[src/rtl/reg_axil_bridge.sv]
// AXI4-Lite slave driving the 16-bit-address / 64-bit-data register-manager bus.
// One transaction in flight; strobes are single-cycle and separated by a minimum idle gap.
module reg_axil_bridge #(
  parameter int AXI_ADDR_W = 32,
  parameter int RD_LATENCY = 8,
  parameter int MIN_GAP    = 6
) (
  input  logic                  ps_clk,
  input  logic                  ps_rst,
  input  logic [AXI_ADDR_W-1:0] s_axi_awaddr,
  input  logic                  s_axi_awvalid,
  output logic                  s_axi_awready,
  input  logic [63:0]           s_axi_wdata,
  input  logic [7:0]            s_axi_wstrb,
  input  logic                  s_axi_wvalid,
  output logic                  s_axi_wready,
  output logic [1:0]            s_axi_bresp,
  output logic                  s_axi_bvalid,
  input  logic                  s_axi_bready,
  input  logic [AXI_ADDR_W-1:0] s_axi_araddr,
  input  logic                  s_axi_arvalid,
  output logic                  s_axi_arready,
  output logic [63:0]           s_axi_rdata,
  output logic [1:0]            s_axi_rresp,
  output logic                  s_axi_rvalid,
  input  logic                  s_axi_rready,
  output logic                  o_reg_wen,
  output logic [15:0]           o_reg_waddr,
  output logic [63:0]           o_reg_wdata,
  output logic                  o_reg_ren,
  output logic [15:0]           o_reg_raddr,
  input  logic [63:0]           i_reg_rdata,
  output logic                  o_busy
);

  if (RD_LATENCY < 2 || RD_LATENCY > 63 || MIN_GAP < 1 || MIN_GAP > 63 || AXI_ADDR_W < 16)
  begin : g_param_check
    $error("reg_axil_bridge: parameter out of range");
  end

  if (AXI_ADDR_W > 16) begin : g_hi_addr
    logic w_unused_hi;
    assign w_unused_hi = ^{s_axi_awaddr[AXI_ADDR_W-1:16], s_axi_araddr[AXI_ADDR_W-1:16]};
  end

  localparam logic [1:0] RESP_OKAY   = 2'b00;
  localparam logic [1:0] RESP_SLVERR = 2'b10;
  localparam logic [5:0] LAT_LOAD    = 6'(RD_LATENCY - 1);
  localparam logic [5:0] GAP_LOAD    = 6'(MIN_GAP - 1);

  typedef enum logic [2:0] {
    S_IDLE, S_WR_STROBE, S_WR_RESP, S_RD_STROBE, S_RD_WAIT, S_RD_RESP, S_GAP
  } state_t;

  state_t      r_state, w_next;
  logic [5:0]  r_gap, r_lat;
  logic        r_last_rd, r_wr_err;
  logic [1:0]  r_bresp, r_rresp;
  logic [63:0] r_rdata, r_wdata;
  logic [15:0] r_waddr, r_raddr;

  logic w_idle, w_wr_elig, w_rd_elig, w_sel_wr, w_sel_rd, w_wr_bad, w_rd_bad;

  // Ready is only raised for the channel actually chosen, so a losing channel never handshakes.
  assign w_idle    = (r_state == S_IDLE) && (r_gap == '0) && !ps_rst;
  assign w_wr_elig = s_axi_awvalid && s_axi_wvalid;
  assign w_rd_elig = s_axi_arvalid;
  assign w_sel_wr  = w_idle && w_wr_elig && (!w_rd_elig || r_last_rd);
  assign w_sel_rd  = w_idle && w_rd_elig && (!w_wr_elig || !r_last_rd);
  assign w_wr_bad  = (s_axi_awaddr[2:0] != 3'd0) || (s_axi_wstrb != 8'hFF);
  assign w_rd_bad  = (s_axi_araddr[2:0] != 3'd0);

  always_ff @(posedge ps_clk or posedge ps_rst) begin
    if (ps_rst) r_state <= S_IDLE;
    else        r_state <= w_next;
  end

  always_comb begin
    w_next = r_state;
    case (r_state)
      S_IDLE: begin
        if (w_sel_wr)      w_next = S_WR_STROBE;
        else if (w_sel_rd) w_next = w_rd_bad ? S_RD_RESP : S_RD_STROBE;
      end
      S_WR_STROBE: w_next = S_WR_RESP;
      S_WR_RESP:   if (s_axi_bready) w_next = S_GAP;
      S_RD_STROBE: w_next = S_RD_WAIT;
      S_RD_WAIT:   if (r_lat == '0) w_next = S_RD_RESP;
      S_RD_RESP:   if (s_axi_rready) w_next = S_GAP;
      S_GAP:       if (r_gap == '0) w_next = S_IDLE;
      default:     w_next = S_IDLE;
    endcase
  end

  always_ff @(posedge ps_clk or posedge ps_rst) begin
    if (ps_rst) begin
      r_gap     <= '0;
      r_lat     <= '0;
      r_last_rd <= 1'b1;
      r_wr_err  <= 1'b0;
      r_bresp   <= '0;
      r_rresp   <= '0;
      r_rdata   <= '0;
      r_waddr   <= '0;
      r_wdata   <= '0;
      r_raddr   <= '0;
    end else begin
      if (w_sel_wr) begin
        r_last_rd <= 1'b0;
        r_wr_err  <= w_wr_bad;
        r_bresp   <= w_wr_bad ? RESP_SLVERR : RESP_OKAY;
        if (!w_wr_bad) begin
          r_waddr <= s_axi_awaddr[15:0];
          r_wdata <= s_axi_wdata;
        end
      end
      if (w_sel_rd) begin
        r_last_rd <= 1'b1;
        if (w_rd_bad) begin
          r_rdata <= '0;
          r_rresp <= RESP_SLVERR;
        end else begin
          r_raddr <= s_axi_araddr[15:0];
          r_rresp <= RESP_OKAY;
        end
      end
      if (r_state == S_RD_STROBE) begin
        r_lat <= LAT_LOAD;
      end else if (r_state == S_RD_WAIT) begin
        if (r_lat == '0) r_rdata <= i_reg_rdata;
        else             r_lat   <= r_lat - 6'd1;
      end
      if ((r_state == S_WR_RESP && s_axi_bready) || (r_state == S_RD_RESP && s_axi_rready))
        r_gap <= GAP_LOAD;
      else if (r_state == S_GAP && r_gap != '0)
        r_gap <= r_gap - 6'd1;
    end
  end

  assign s_axi_awready = w_sel_wr;
  assign s_axi_wready  = w_sel_wr;
  assign s_axi_arready = w_sel_rd;
  assign s_axi_bvalid  = (r_state == S_WR_RESP);
  assign s_axi_bresp   = r_bresp;
  assign s_axi_rvalid  = (r_state == S_RD_RESP);
  assign s_axi_rresp   = r_rresp;
  assign s_axi_rdata   = r_rdata;
  assign o_reg_wen     = (r_state == S_WR_STROBE) && !r_wr_err;
  assign o_reg_waddr   = r_waddr;
  assign o_reg_wdata   = r_wdata;
  assign o_reg_ren     = (r_state == S_RD_STROBE);
  assign o_reg_raddr   = r_raddr;
  assign o_busy        = (r_state != S_IDLE);

endmodule

[config.mk]
export PLATFORM = asap7
export DESIGN_NAME = reg_axil_bridge
export DESIGN_NICKNAME = d
export VERILOG_FILES = /design/src/rtl/reg_axil_bridge.sv
export SDC_FILE = /design/constraint.sdc
export NUM_CORES = 1
export LEC_CHECK = 0
export BUFFER_PORTS_ARGS = -buffer_cell BUFx2_ASAP7_75t_R
export CORE_MARGIN = 1
export CORE_UTILIZATION = 45
export CORNER = BC
export DETAILED_ROUTE_END_ITERATION = 10
export PLACE_DENSITY = 0.75
export SLEW_MARGIN = 20
export SYNTH_ARGS = -nofsm -noshare
export SYNTH_HDL_FRONTEND = slang
export SYNTH_SLANG_ARGS = --single-unit
export TNS_END_PERCENT = 10
[constraint.sdc]
# times in ps, capacitances in fF
create_clock -name ps_clk -period 1230 [get_ports ps_clk]
set_clock_uncertainty 10 [all_clocks]
set_input_delay 61.5 -clock ps_clk [delete_from_list [all_inputs] [get_ports ps_clk]]
set_output_delay 61.5 -clock ps_clk [all_outputs]
set_load 1 [all_outputs]
==> results of run 1 <==
## cell type report
type / count / area [µm²] / share of cell area
Sequential cell: 178 / 67.5 / 0.400
Multi-Input combinational cell: 399 / 38.7 / 0.229
Timing Repair Buffer: 491 / 36.3 / 0.216
Tie cell: 180 / 7.87 / 0.0467
Inverter: 176 / 7.73 / 0.0458
Clock buffer: 19 / 3.78 / 0.0224
Tap cell: 118 / 3.44 / 0.0204
Clock inverter: 13 / 3.34 / 0.0198
## per-layer routing
layer	share of wire	GRT usage	up-vias
M1	-	-	3670
M2	0.35	0.247	5325
M3	0.44	0.179	938
M4	0.16	0.0599	146
M5	0.046	0.0361	0
M6	0	0	0
M7	0	0	-
## sequential cells by signal, summed over array words and instances, names as in the netlist
name	flops
o_reg_raddr	16
o_reg_waddr	16
o_reg_wdata	64
r_gap	6
r_last_rd	1
r_lat	6
r_state	3
s_axi_bresp	1
s_axi_rdata	64
s_axi_rresp	1
## cell families (layout without fill, tap and decap cells)
logic type / after synthesis / count (layout)
compound gates: 255 / 255
xor+xnor: 7 / 7
buf+inv: 233 / 699
flops: 178 / 178
other cells: 2 / 180
simple gates: 137 / 137
## worst max-delay path by stage
| stage | to | slack [ps] | cells after the start |
|---|---|---|---|
| final | s_axi_awready | 845 | 4 |
| after global routing | o_reg_wdata[58]$_DFFE_PP0P_ | 841 | 7 |
| after CTS | o_reg_waddr[8]$_DFFE_PP0P_ | 844 | 5 |
| after detailed placement | o_reg_waddr[14]$_DFFE_PP0P_ | 798 | 6 |
| after global placement | o_reg_waddr[8]$_DFFE_PP0P_ | 797 | 6 |
| after floorplan | s_axi_wready | 538 | 5 |
## layout by cell type, fill, tap and decap left out, types with 2 or more instances in the layout
cell,instances
XOR2x2,2
AOI211x1,4
BUFx3,3
AND5x2,2
CKINVDCx6p67,3
BUFx2,485
AND4x1,11
AOI21x1,4
CKINVDCx8,2
NAND2x1,20
OAI21x1,3
INVx1,175
OR4x1,2
XNOR2x2,5
DFFASRHQNx1,178
INVx3,2
INVx5,2
TIEHIx1,178
OR3x1,5
AO21x1,147
CKINVDCx5p33,4
BUFx10,16
OA21x2,93
TIELOx1,2
NOR2x1,3
AND3x1,71
OR2x2,8
AND2x2,10
## stage by stage
stage          cells  worst slack, ps  hold slack, ps  instance area [µm²]
6_report        1574              845            2.82                  169
5_1_grt         1574              841         0.00323                  169
4_1_cts         1492              844          0.0145                  162
3_5_place_dp    1399              798            34.2                  151
3_3_place_gp    1399              797            33.9                  151
2_1_floorplan    990              538            32.3                  127
## power groups by stage
stage | clock, W | combinational (W) | sequential [W]
after floorplan | 0 | 0.00000965 | 0.000128
after global placement | 0 | 0.0000232 | 0.000127
after detailed placement | 0 | 0.0000232 | 0.000127
after CTS | 0.000195 | 0.0000277 | 0.000124
after global routing | 0.000202 | 0.0000356 | 0.000124
final | 0.000193 | 0.0000338 | 0.000124
## worst max-delay path, stage by stage (launching register included)
cell         delay [ps]
DFFASRHQNx1          70
AND3x1               30
AND4x2               38
AND2x4               45
BUFx2                31
==> flow_summary.yaml, run 1 <==
power:
  power.total_w: 0.000351
  p_sw_frac: 0.325
  pwr-share-clk: 0.551
  p_sw_w: 0.000114
  p_int_w: 0.000237
  power_density_nw_per_um2: 2080
  leakagePower_nw: 92.7
  seqPwrFrac: 0.353
  pwr-share-comb: 0.096
  vdd_drop_max_mv: 1.07
cells_and_area:
  nets: 1650
  final_util: 0.654
  area_growth_syn_to_layout_pct: 41.8
  fillers: 1300
  antenna_cells: 0
  drive_above_1_share: 0.446
grt:
  grt.total_usage: 0.104
  grt_pass1_vias: 8790
  grt_overflow: 0
  grt_pass1_wl_um: 4580
  grt_max_degree: 116
synthesis:
  synthesis.area_um2: 119
  synth_area_leaders: "DFFASRHQNx1 57%, AO21x1 11%, OA21x2 8.0%"
  synth_fa_ha_area_frac: 0
  syn_area_per_cell_um2: 0.147
  synth.distinct_cells: 32
  yosys.area_share.xor_xnor: 0.00944
  yosys-top-cells-count: "178 x DFFASRHQNx1, 176 x INVx1, 147 x AO21x1"
  async_flop_share: 1.00
  synth_seq_cells: 178
  synth_top_area_frac: 0.567
  ys_seq_area_frac: 0.567
  synth_compound_area_frac: 0.206
  synth-simple-area-share: 0.109
  synth_area_leader_cell: "DFFASRHQNx1"
  synth_cells: 812
  yosysMostFrequentCell: "DFFASRHQNx1"
  synth_comb_area_leader: "compound AO/OA/AOI/OAI gates"
  synthFlopType: "DFFASRHQNx1"
  ys_warn_count: 1
clock_network:
  cts-resized-gates: 0
  cts_sinks: 178
  cts_made_buffers: 17
  htreeDepth: 4
  clkLatencyLatePin_ps: 64
  postCtsSetupBuffers: 0
  root_buffer: "BUFx4"
  hold_buffers: 61
  clock_path_buffers: 2
  tritoncts: "built"
  clk_pin_slew_worst_paths_ps: 17
route:
  drtPass1Iterations: 4
  drt-m2-wl_um: 1080
  ant_nets: 0
  vias: 10100
  viasPerCell: 6.40
  wl_m4_um: 497
  drc_errors: 0
  wire_per_inst_um: 1.95
  routed_wl_um: 3070
  first_iter_violations: 332
  wl_m3_um: 1350
placed_design:
  gp_congestion: 0.554
  dp_hpwl_um: 2030
  io_buffers: 344
die:
  dieWidth_um: 18.3
  num_rows: 59
  ioPinCount: 379
  die_y_um: 18.3
  coreArea_um2: 258
  initial_core_util: 0.461
  die_area_um2: 333
worst_setup_path:
  reg2reg_depth: 7
  cp_max_fo: 82
  r2r_start: "r_state[1]$_DFFE_PP0P_"
  critPathRequiredTime_ps: 1159
  arrival_ps: 314
  start_kind: "flip-flop"
  worstSetupPathType: "reg2out"
  ff2ff_setup_slack_ps: 846
  cp-end-kind: "output pin"
  r2r-end: "o_reg_waddr[8]$_DFFE_PP0P_"
  timing.critical_path.from: "r_state[1]$_DFFE_PP0P_"
sta:
  worst_slew_pin_slew_ps: 237
  slew_violations: 0
  fmax_mhz: 2590
  setup_viol: 0
  setup_tns_ps: 0
  grt_setup_unrepaired: "no"
  slew-limit-headroom: 0.259
  layout_min_cycle_time_ps: 385
  hold_viol: 0
  period_share: 0.313
worst_hold_path:
  min_from: "s_axi_wdata[49]"
  hold_path_class: "in2reg"
  hold_depth: 2
  worst_hold_path.endpoint: "o_reg_wdata[49]$_DFFE_PP0P_"
outcome:
  status: "complete, no violations"
job:
  cap_violations: 0
Note: power is estimated with default switching activity, not from simulation.
==> run 2, diff against run 1 <==
--- a/config.mk
+++ b/config.mk
@@ -5,6 +5,7 @@
 export SDC_FILE = /design/constraint.sdc
 export NUM_CORES = 1
 export LEC_CHECK = 0
+export ABC_AREA = 1
 export BUFFER_PORTS_ARGS = -buffer_cell BUFx2_ASAP7_75t_R
 export CORE_MARGIN = 1
 export CORE_UTILIZATION = 45
==> constraint.sdc (replaced) <==
# times in ps, capacitances in fF
create_clock -name ps_clk -period 400 [get_ports ps_clk]
set_clock_uncertainty 10 [all_clocks]
set_input_delay 20 -clock ps_clk [delete_from_list [all_inputs] [get_ports ps_clk]]
set_output_delay 20 -clock ps_clk [all_outputs]
set_load 1 [all_outputs]
==> flow_summary.yaml, run 2 <==
cells_and_area:
  antenna_cells: 0
  drive_above_1_share: 0.511
  final_util: 0.769
  nets: 2246
  final_cell_mix: "982 x BUFx2, 189 x INVx1, 178 x DFFASRHQNx1, 178 x TIEHIx1, 143 x NAND2x1"
  final_common_cell: "BUFx2"
  area_growth_syn_to_layout_pct: 68.7
  fin_area_um2: 211
die:
  num_rows: 61
  die_y_um: 18.7
  initial_core_util: 0.456
  ioPinCount: 379
  coreArea_um2: 274
  die_area_um2: 348
  dieWidth_um: 18.7
synthesis:
  synth_area_leaders: "DFFASRHQNx1 54%, NAND2x1 10%, NOR2x1 7.8%"
  ys_warn_count: 1
  async_flop_share: 1.00
  synth_area_leader_cell: "DFFASRHQNx1"
  syn_area_per_cell_um2: 0.140
  synthesis.area_um2: 125
  yosys-top-cells-count: "190 x INVx1, 178 x DFFASRHQNx1, 143 x NAND2x1"
  yosysMostFrequentCell: "INVx1"
  synth_top_area_frac: 0.540
  synth_seq_cells: 178
  synth.distinct_cells: 27
  synthFlopType: "DFFASRHQNx1"
  synth_cells: 894
  ys_seq_area_frac: 0.540
sta:
  hold_viol: 0
  layout_min_cycle_time_ps: 325
  setup_tns_ps: 0
  setup_viol: 0
  worst_slew_pin_slew_ps: 246
  period_share: 0.813
  hold_ws_ps: 4.51
  slew-limit-headroom: 0.230
  fmax_mhz: 3070
  grt_setup_unrepaired: "no"
  slew_violations: 0
worst_setup_path:
  worstSetupPathType: "reg2reg"
  critPathMaxStageDelay_ps: 70
  start_kind: "flip-flop"
  cp_max_fo: 28
  cp-end-kind: "flip-flop"
  arrival_ps: 365
  cp_cell_sequence: "INVx1 -> AND3x1 -> AND3x4 -> BUFx3 -> NAND2x1 -> BUFx2 -> OAI21x1 -> BUFx2"
  critPathRequiredTime_ps: 439
  crit_path_top_delay_cell: "DFFASRHQNx1"
  timing.critical_path.mode_cell: "BUFx2"
clock_network:
  postCtsSetupBuffers: 0
  htreeDepth: 4
  clock_path_buffers: 2
  cts_sinks: 178
  root_buffer: "BUFx4"
  clk_pin_slew_worst_paths_ps: 16
  tritoncts: "built"
  clkLatencyLatePin_ps: 64
  cts_made_buffers: 17
grt:
  grt-busiest-layer: "M3"
  grt.total_usage: 0.113
  m4_usage: 0.0343
  grt_pass1_vias: 10500
  m3_usage: 0.252
  grt_pass1_wl_um: 5050
  grt_overflow: 0
  grtUsagem2: 0.215
  grt_max_degree: 106
job:
  cap_violations: 0
route:
  drc_errors: 0
  wire_per_inst_um: 1.90
  ant_nets: 0
  viasPerCell: 5.91
  vias: 12900
  first_iter_violations: 299
  drtPass1Iterations: 4
  routed_wl_um: 4130
placed_design:
  gp_congestion: 0.561
  dp_hpwl_um: 2190
  dpl_cell_area_um2: 159
  io_buffers: 344
power:
  leakagePower_nw: 134
  vdd_drop_max_mv: 5.18
  power.total_w: 0.00121
  power_density_nw_per_um2: 5730
worst_hold_path:
  hold_path_class: "in2reg"
outcome:
  status: "complete, no violations"
## run 2: cell types whose count changed after synthesis, sizes merged, moves of 11 or more
cell   delta
AND3     -62
AO21     -50
OAI21    +71
OA21     -90
NAND2   +126
AND4     -11
NOR2    +112
INV      +15
## run 2: layout make-up
type / count / area (µm²)
clock buffers: 18 / 3.54
inverters: 191 / 8.41
repair buffers: 995 / 73.0
fillers: 1080 / 63.2
well taps: 122 / 3.56
flip-flops and latches: 178 / 67.5
tie cells: 180 / 7.87
clock inverters: 14 / 1.47
multi-input cells: 476 / 45.3
## run 2: layer usage
metal	share of wire	routed length, µm	vias to the layer above
M4	0.099	407	347
M3	0.55	2280	1072
M5	0.084	346	0
M7	0	0	-
M2	0.27	1100	6661
M6	0	0	0
M1	-	-	4773
## run 2: per-stage QoR
| step | cells | setup WS [ps] |
|---|---|---|
| after floorplan | 1072 | 69.1 |
| after global placement | 1504 | 103 |
| after detailed placement | 1504 | 101 |
| after CTS | 1846 | 82.7 |
| after global routing | 2174 | 67.1 |
| final | 2174 | 74.7 |
## run 2: timing repair
| action | 4_1_cts | 5_1_grt |
|---|---|---|
| endpoints found under the setup margin | 0 | 0 |
| endpoints found under the hold margin | 188 | 161 |
| gates resized for setup | 0 | 0 |
| hold buffers | 310 | 328 |
## run 2: where the power goes
part / internal (W) / switching, W / total [W]
Sequential: 0.000482 / 0 / 0.000482
Clock: 0.000270 / 0.000284 / 0.000554
Combinational: 0.0000988 / 0.0000725 / 0.000171
Total: 0.000851 / 0.000357 / 0.00121
## run 2: logic make-up after synthesis
| logic type | count (synthesis) | share of synthesized area |
|---|---|---|
| AND/OR/NAND/NOR | 287 | 0.208 |
| buffers and inverters | 238 | 0.0968 |
| AO/OA/AOI/OAI | 188 | 0.153 |
| flip-flops | 178 | 0.540 |
| other | 2 | 0.000701 |
| XOR/XNOR | 1 | 0.00128 |
## run 2: worst max-delay path: cells and delay by family (launching register included)
family,cells,cell delay (ps)
and+or+nand+nor,3,88
buffers and inverters,4,117
DFF,1,70
AOI/OAI and AO/OA,1,5
## run 2: final timing paths
kind	slack, ps	cells past startpoint	end	from
max	75	8	s_axi_rdata[24]$_DFF_PP0_	r_state[2]$_DFFE_PP0P_
min	5	6	o_reg_wdata[30]$_DFFE_PP0P_	s_axi_wdata[30]
max reg2reg	75	8	s_axi_rdata[24]$_DFF_PP0_	r_state[2]$_DFFE_PP0P_
min reg2reg	31	1	o_reg_waddr[2]$_DFFE_PP0P_	o_reg_waddr[2]$_DFFE_PP0P_
max in group asynchronous	286	6	o_reg_wdata[48]$_DFFE_PP0P_	ps_rst
min in group asynchronous	6	6	o_reg_waddr[2]$_DFFE_PP0P_	ps_rst
==> run 3, diff against run 2 <==
==> constraint.sdc (replaced) <==
# times in ps, capacitances in fF
create_clock -name ps_clk -period 340 [get_ports ps_clk]
set_clock_uncertainty 10 [all_clocks]
set_input_delay 17 -clock ps_clk [delete_from_list [all_inputs] [get_ports ps_clk]]
set_output_delay 17 -clock ps_clk [all_outputs]
set_load 1 [all_outputs]
==> flow_summary.yaml, run 3 (synthesized netlist as in run 2, its figures left out) <==
cells_and_area:
  antenna_cells: 0
  final_cell_mix: "989 x BUFx2, 189 x INVx1, 178 x DFFASRHQNx1, 178 x TIEHIx1, 143 x NAND2x1"
  nets: 2260
  final_common_cell: "BUFx2"
  area_growth_syn_to_layout_pct: 70.6
  final_util: 0.778
  drive_above_1_share: 0.515
  fillers: 1000
route:
  first_iter_violations: 223
  drtPass1Iterations: 4
  wire_per_inst_um: 1.94
  ant_nets: 0
  viasPerCell: 5.95
  drc_errors: 0
  routed_wl_um: 4240
  vias: 13000
sta:
  fmax_mhz: 3260
  worst_slew_pin_slew_ps: 167
  grt_setup_unrepaired: "no"
  setup_tns_ps: 0
  slew-limit-headroom: 0.479
  period_share: 0.903
  slew_violations: 0
  hold_viol: 0
  hold_ws_ps: 2.09
  layout_min_cycle_time_ps: 307
  setup_viol: 0
clock_network:
  htreeDepth: 4
  clk_pin_slew_worst_paths_ps: 17
  postCtsSetupBuffers: 0
  tritoncts: "built"
  cts_sinks: 178
  clock_path_buffers: 2
  clkLatencyLatePin_ps: 64
  root_buffer: "BUFx4"
  cts_made_buffers: 17
placed_design:
  io_buffers: 344
  gp_congestion: 0.568
  dp_hpwl_um: 2190
power:
  vdd_drop_max_mv: 4.59
  power_density_nw_per_um2: 6930
  leakagePower_nw: 137
worst_setup_path:
  critPathRequiredTime_ps: 378
  timing.critical_path.mode_cell: "NOR2x2"
  start_kind: "flip-flop"
  critPathMaxStageDelay_ps: 55
  cp_top_family: "simple AND/OR/NAND/NOR gates"
  crit_path_top_delay_cell: "DFFASRHQNx1"
  cp-end-kind: "flip-flop"
  crit_buf_inv: 3
  cp_cell_sequence: "INVx1 -> NOR2x2 -> NAND2x1 -> NOR2x2 -> NAND2x2 -> NOR2x2 -> BUFx3 -> NOR2x1 -> AO21x1 -> BUFx2"
  cp_max_fo: 22
  worstSetupPathType: "reg2reg"
  arrival_ps: 345
grt:
  grt_pass1_wl_um: 5080
  grt_overflow: 0
  grt.total_usage: 0.114
  grt_pass1_vias: 10600
  grt_max_degree: 111
outcome:
  status: "complete, no violations"
die:
  die_y_um: 18.7
  num_rows: 61
  coreArea_um2: 274
  initial_core_util: 0.456
  dieWidth_um: 18.7
  die_area_um2: 348
  ioPinCount: 379
job:
  cap_violations: 0
worst_hold_path:
  hold_path_class: "in2reg"
run 3: path summary, 6_finish.rpt:
kind                                                to                  startpoint  depth (start not counted)  slack (ps)
setup / recovery           o_reg_wdata[53]$_DFFE_PP0P_      r_state[0]$_DFFE_PP0P_                         10          33
hold / removal             o_reg_wdata[14]$_DFFE_PP0P_             s_axi_wdata[14]                          6           2
setup reg to reg           o_reg_wdata[53]$_DFFE_PP0P_      r_state[0]$_DFFE_PP0P_                         10          33
hold reg to reg             o_reg_waddr[2]$_DFFE_PP0P_  o_reg_waddr[2]$_DFFE_PP0P_                          1          31
max in group asynchronous        r_last_rd$_DFFE_PP1P_                      ps_rst                          7         223
min in group asynchronous  o_reg_waddr[15]$_DFFE_PP0P_                      ps_rst                          6           4
run 3: repair_timing:
| action | in CTS | in global routing |
|---|---|---|
| hold endpoints to repair | 338 | 213 |
| hold buffers | 309 | 336 |
| resized for setup | 0 | 0 |
run 3: worst min-delay path: cells and delay by family:
| family | cells | cell delay, ps |
|---|---|---|
| buffers and inverters | 5 | 59 |
| AO/OA/AOI/OAI | 1 | 14 |
run 3: cell type report:
cell class / instances / area (µm²) / area share
tie: 180 / 7.87 / 0.0370
clock inverter: 11 / 1.50 / 0.00705
tap: 122 / 3.56 / 0.0167
inverter: 191 / 8.41 / 0.0395
clock buffer: 21 / 4.24 / 0.0199
multi-input combinational: 476 / 45.3 / 0.213
timing repair buffer: 1009 / 74.6 / 0.350
sequential: 178 / 67.5 / 0.317
run 3: where the power goes:
| part | total (W) | leakage, nW | internal, W | switching [W] |
|---|---|---|---|---|
| logic | 0.000205 | 111 | 0.000119 | 0.0000863 |
| registers | 0.000566 | 20.8 | 0.000566 | 0 |
| clock network | 0.000706 | 4.89 | 0.000373 | 0.000333 |
| total | 0.00148 | 137 | 0.00106 | 0.000419 |
run 3: routing by layer:
metal | share of wire | global-route usage | routed length (µm)
M4 | 0.10 | 0.0304 | 424
M7 | 0.00094 | 0 | 4
M5 | 0.089 | 0.0596 | 377
M3 | 0.55 | 0.249 | 2340
M6 | 0 | 0 | 0
M2 | 0.26 | 0.221 | 1090
run 3: metrics by stage:
step	cells	power [W]	setup slack [ps]	instance area, µm²
finish	2188	0.00148	32.8	213
global route	2188	0.00150	23.4	213
CTS	1851	0.00141	44.4	188
detailed placement	1510	0.000670	60.4	160
global placement	1510	0.000669	60.7	160
floorplan	1072	0.000619	12.1	133
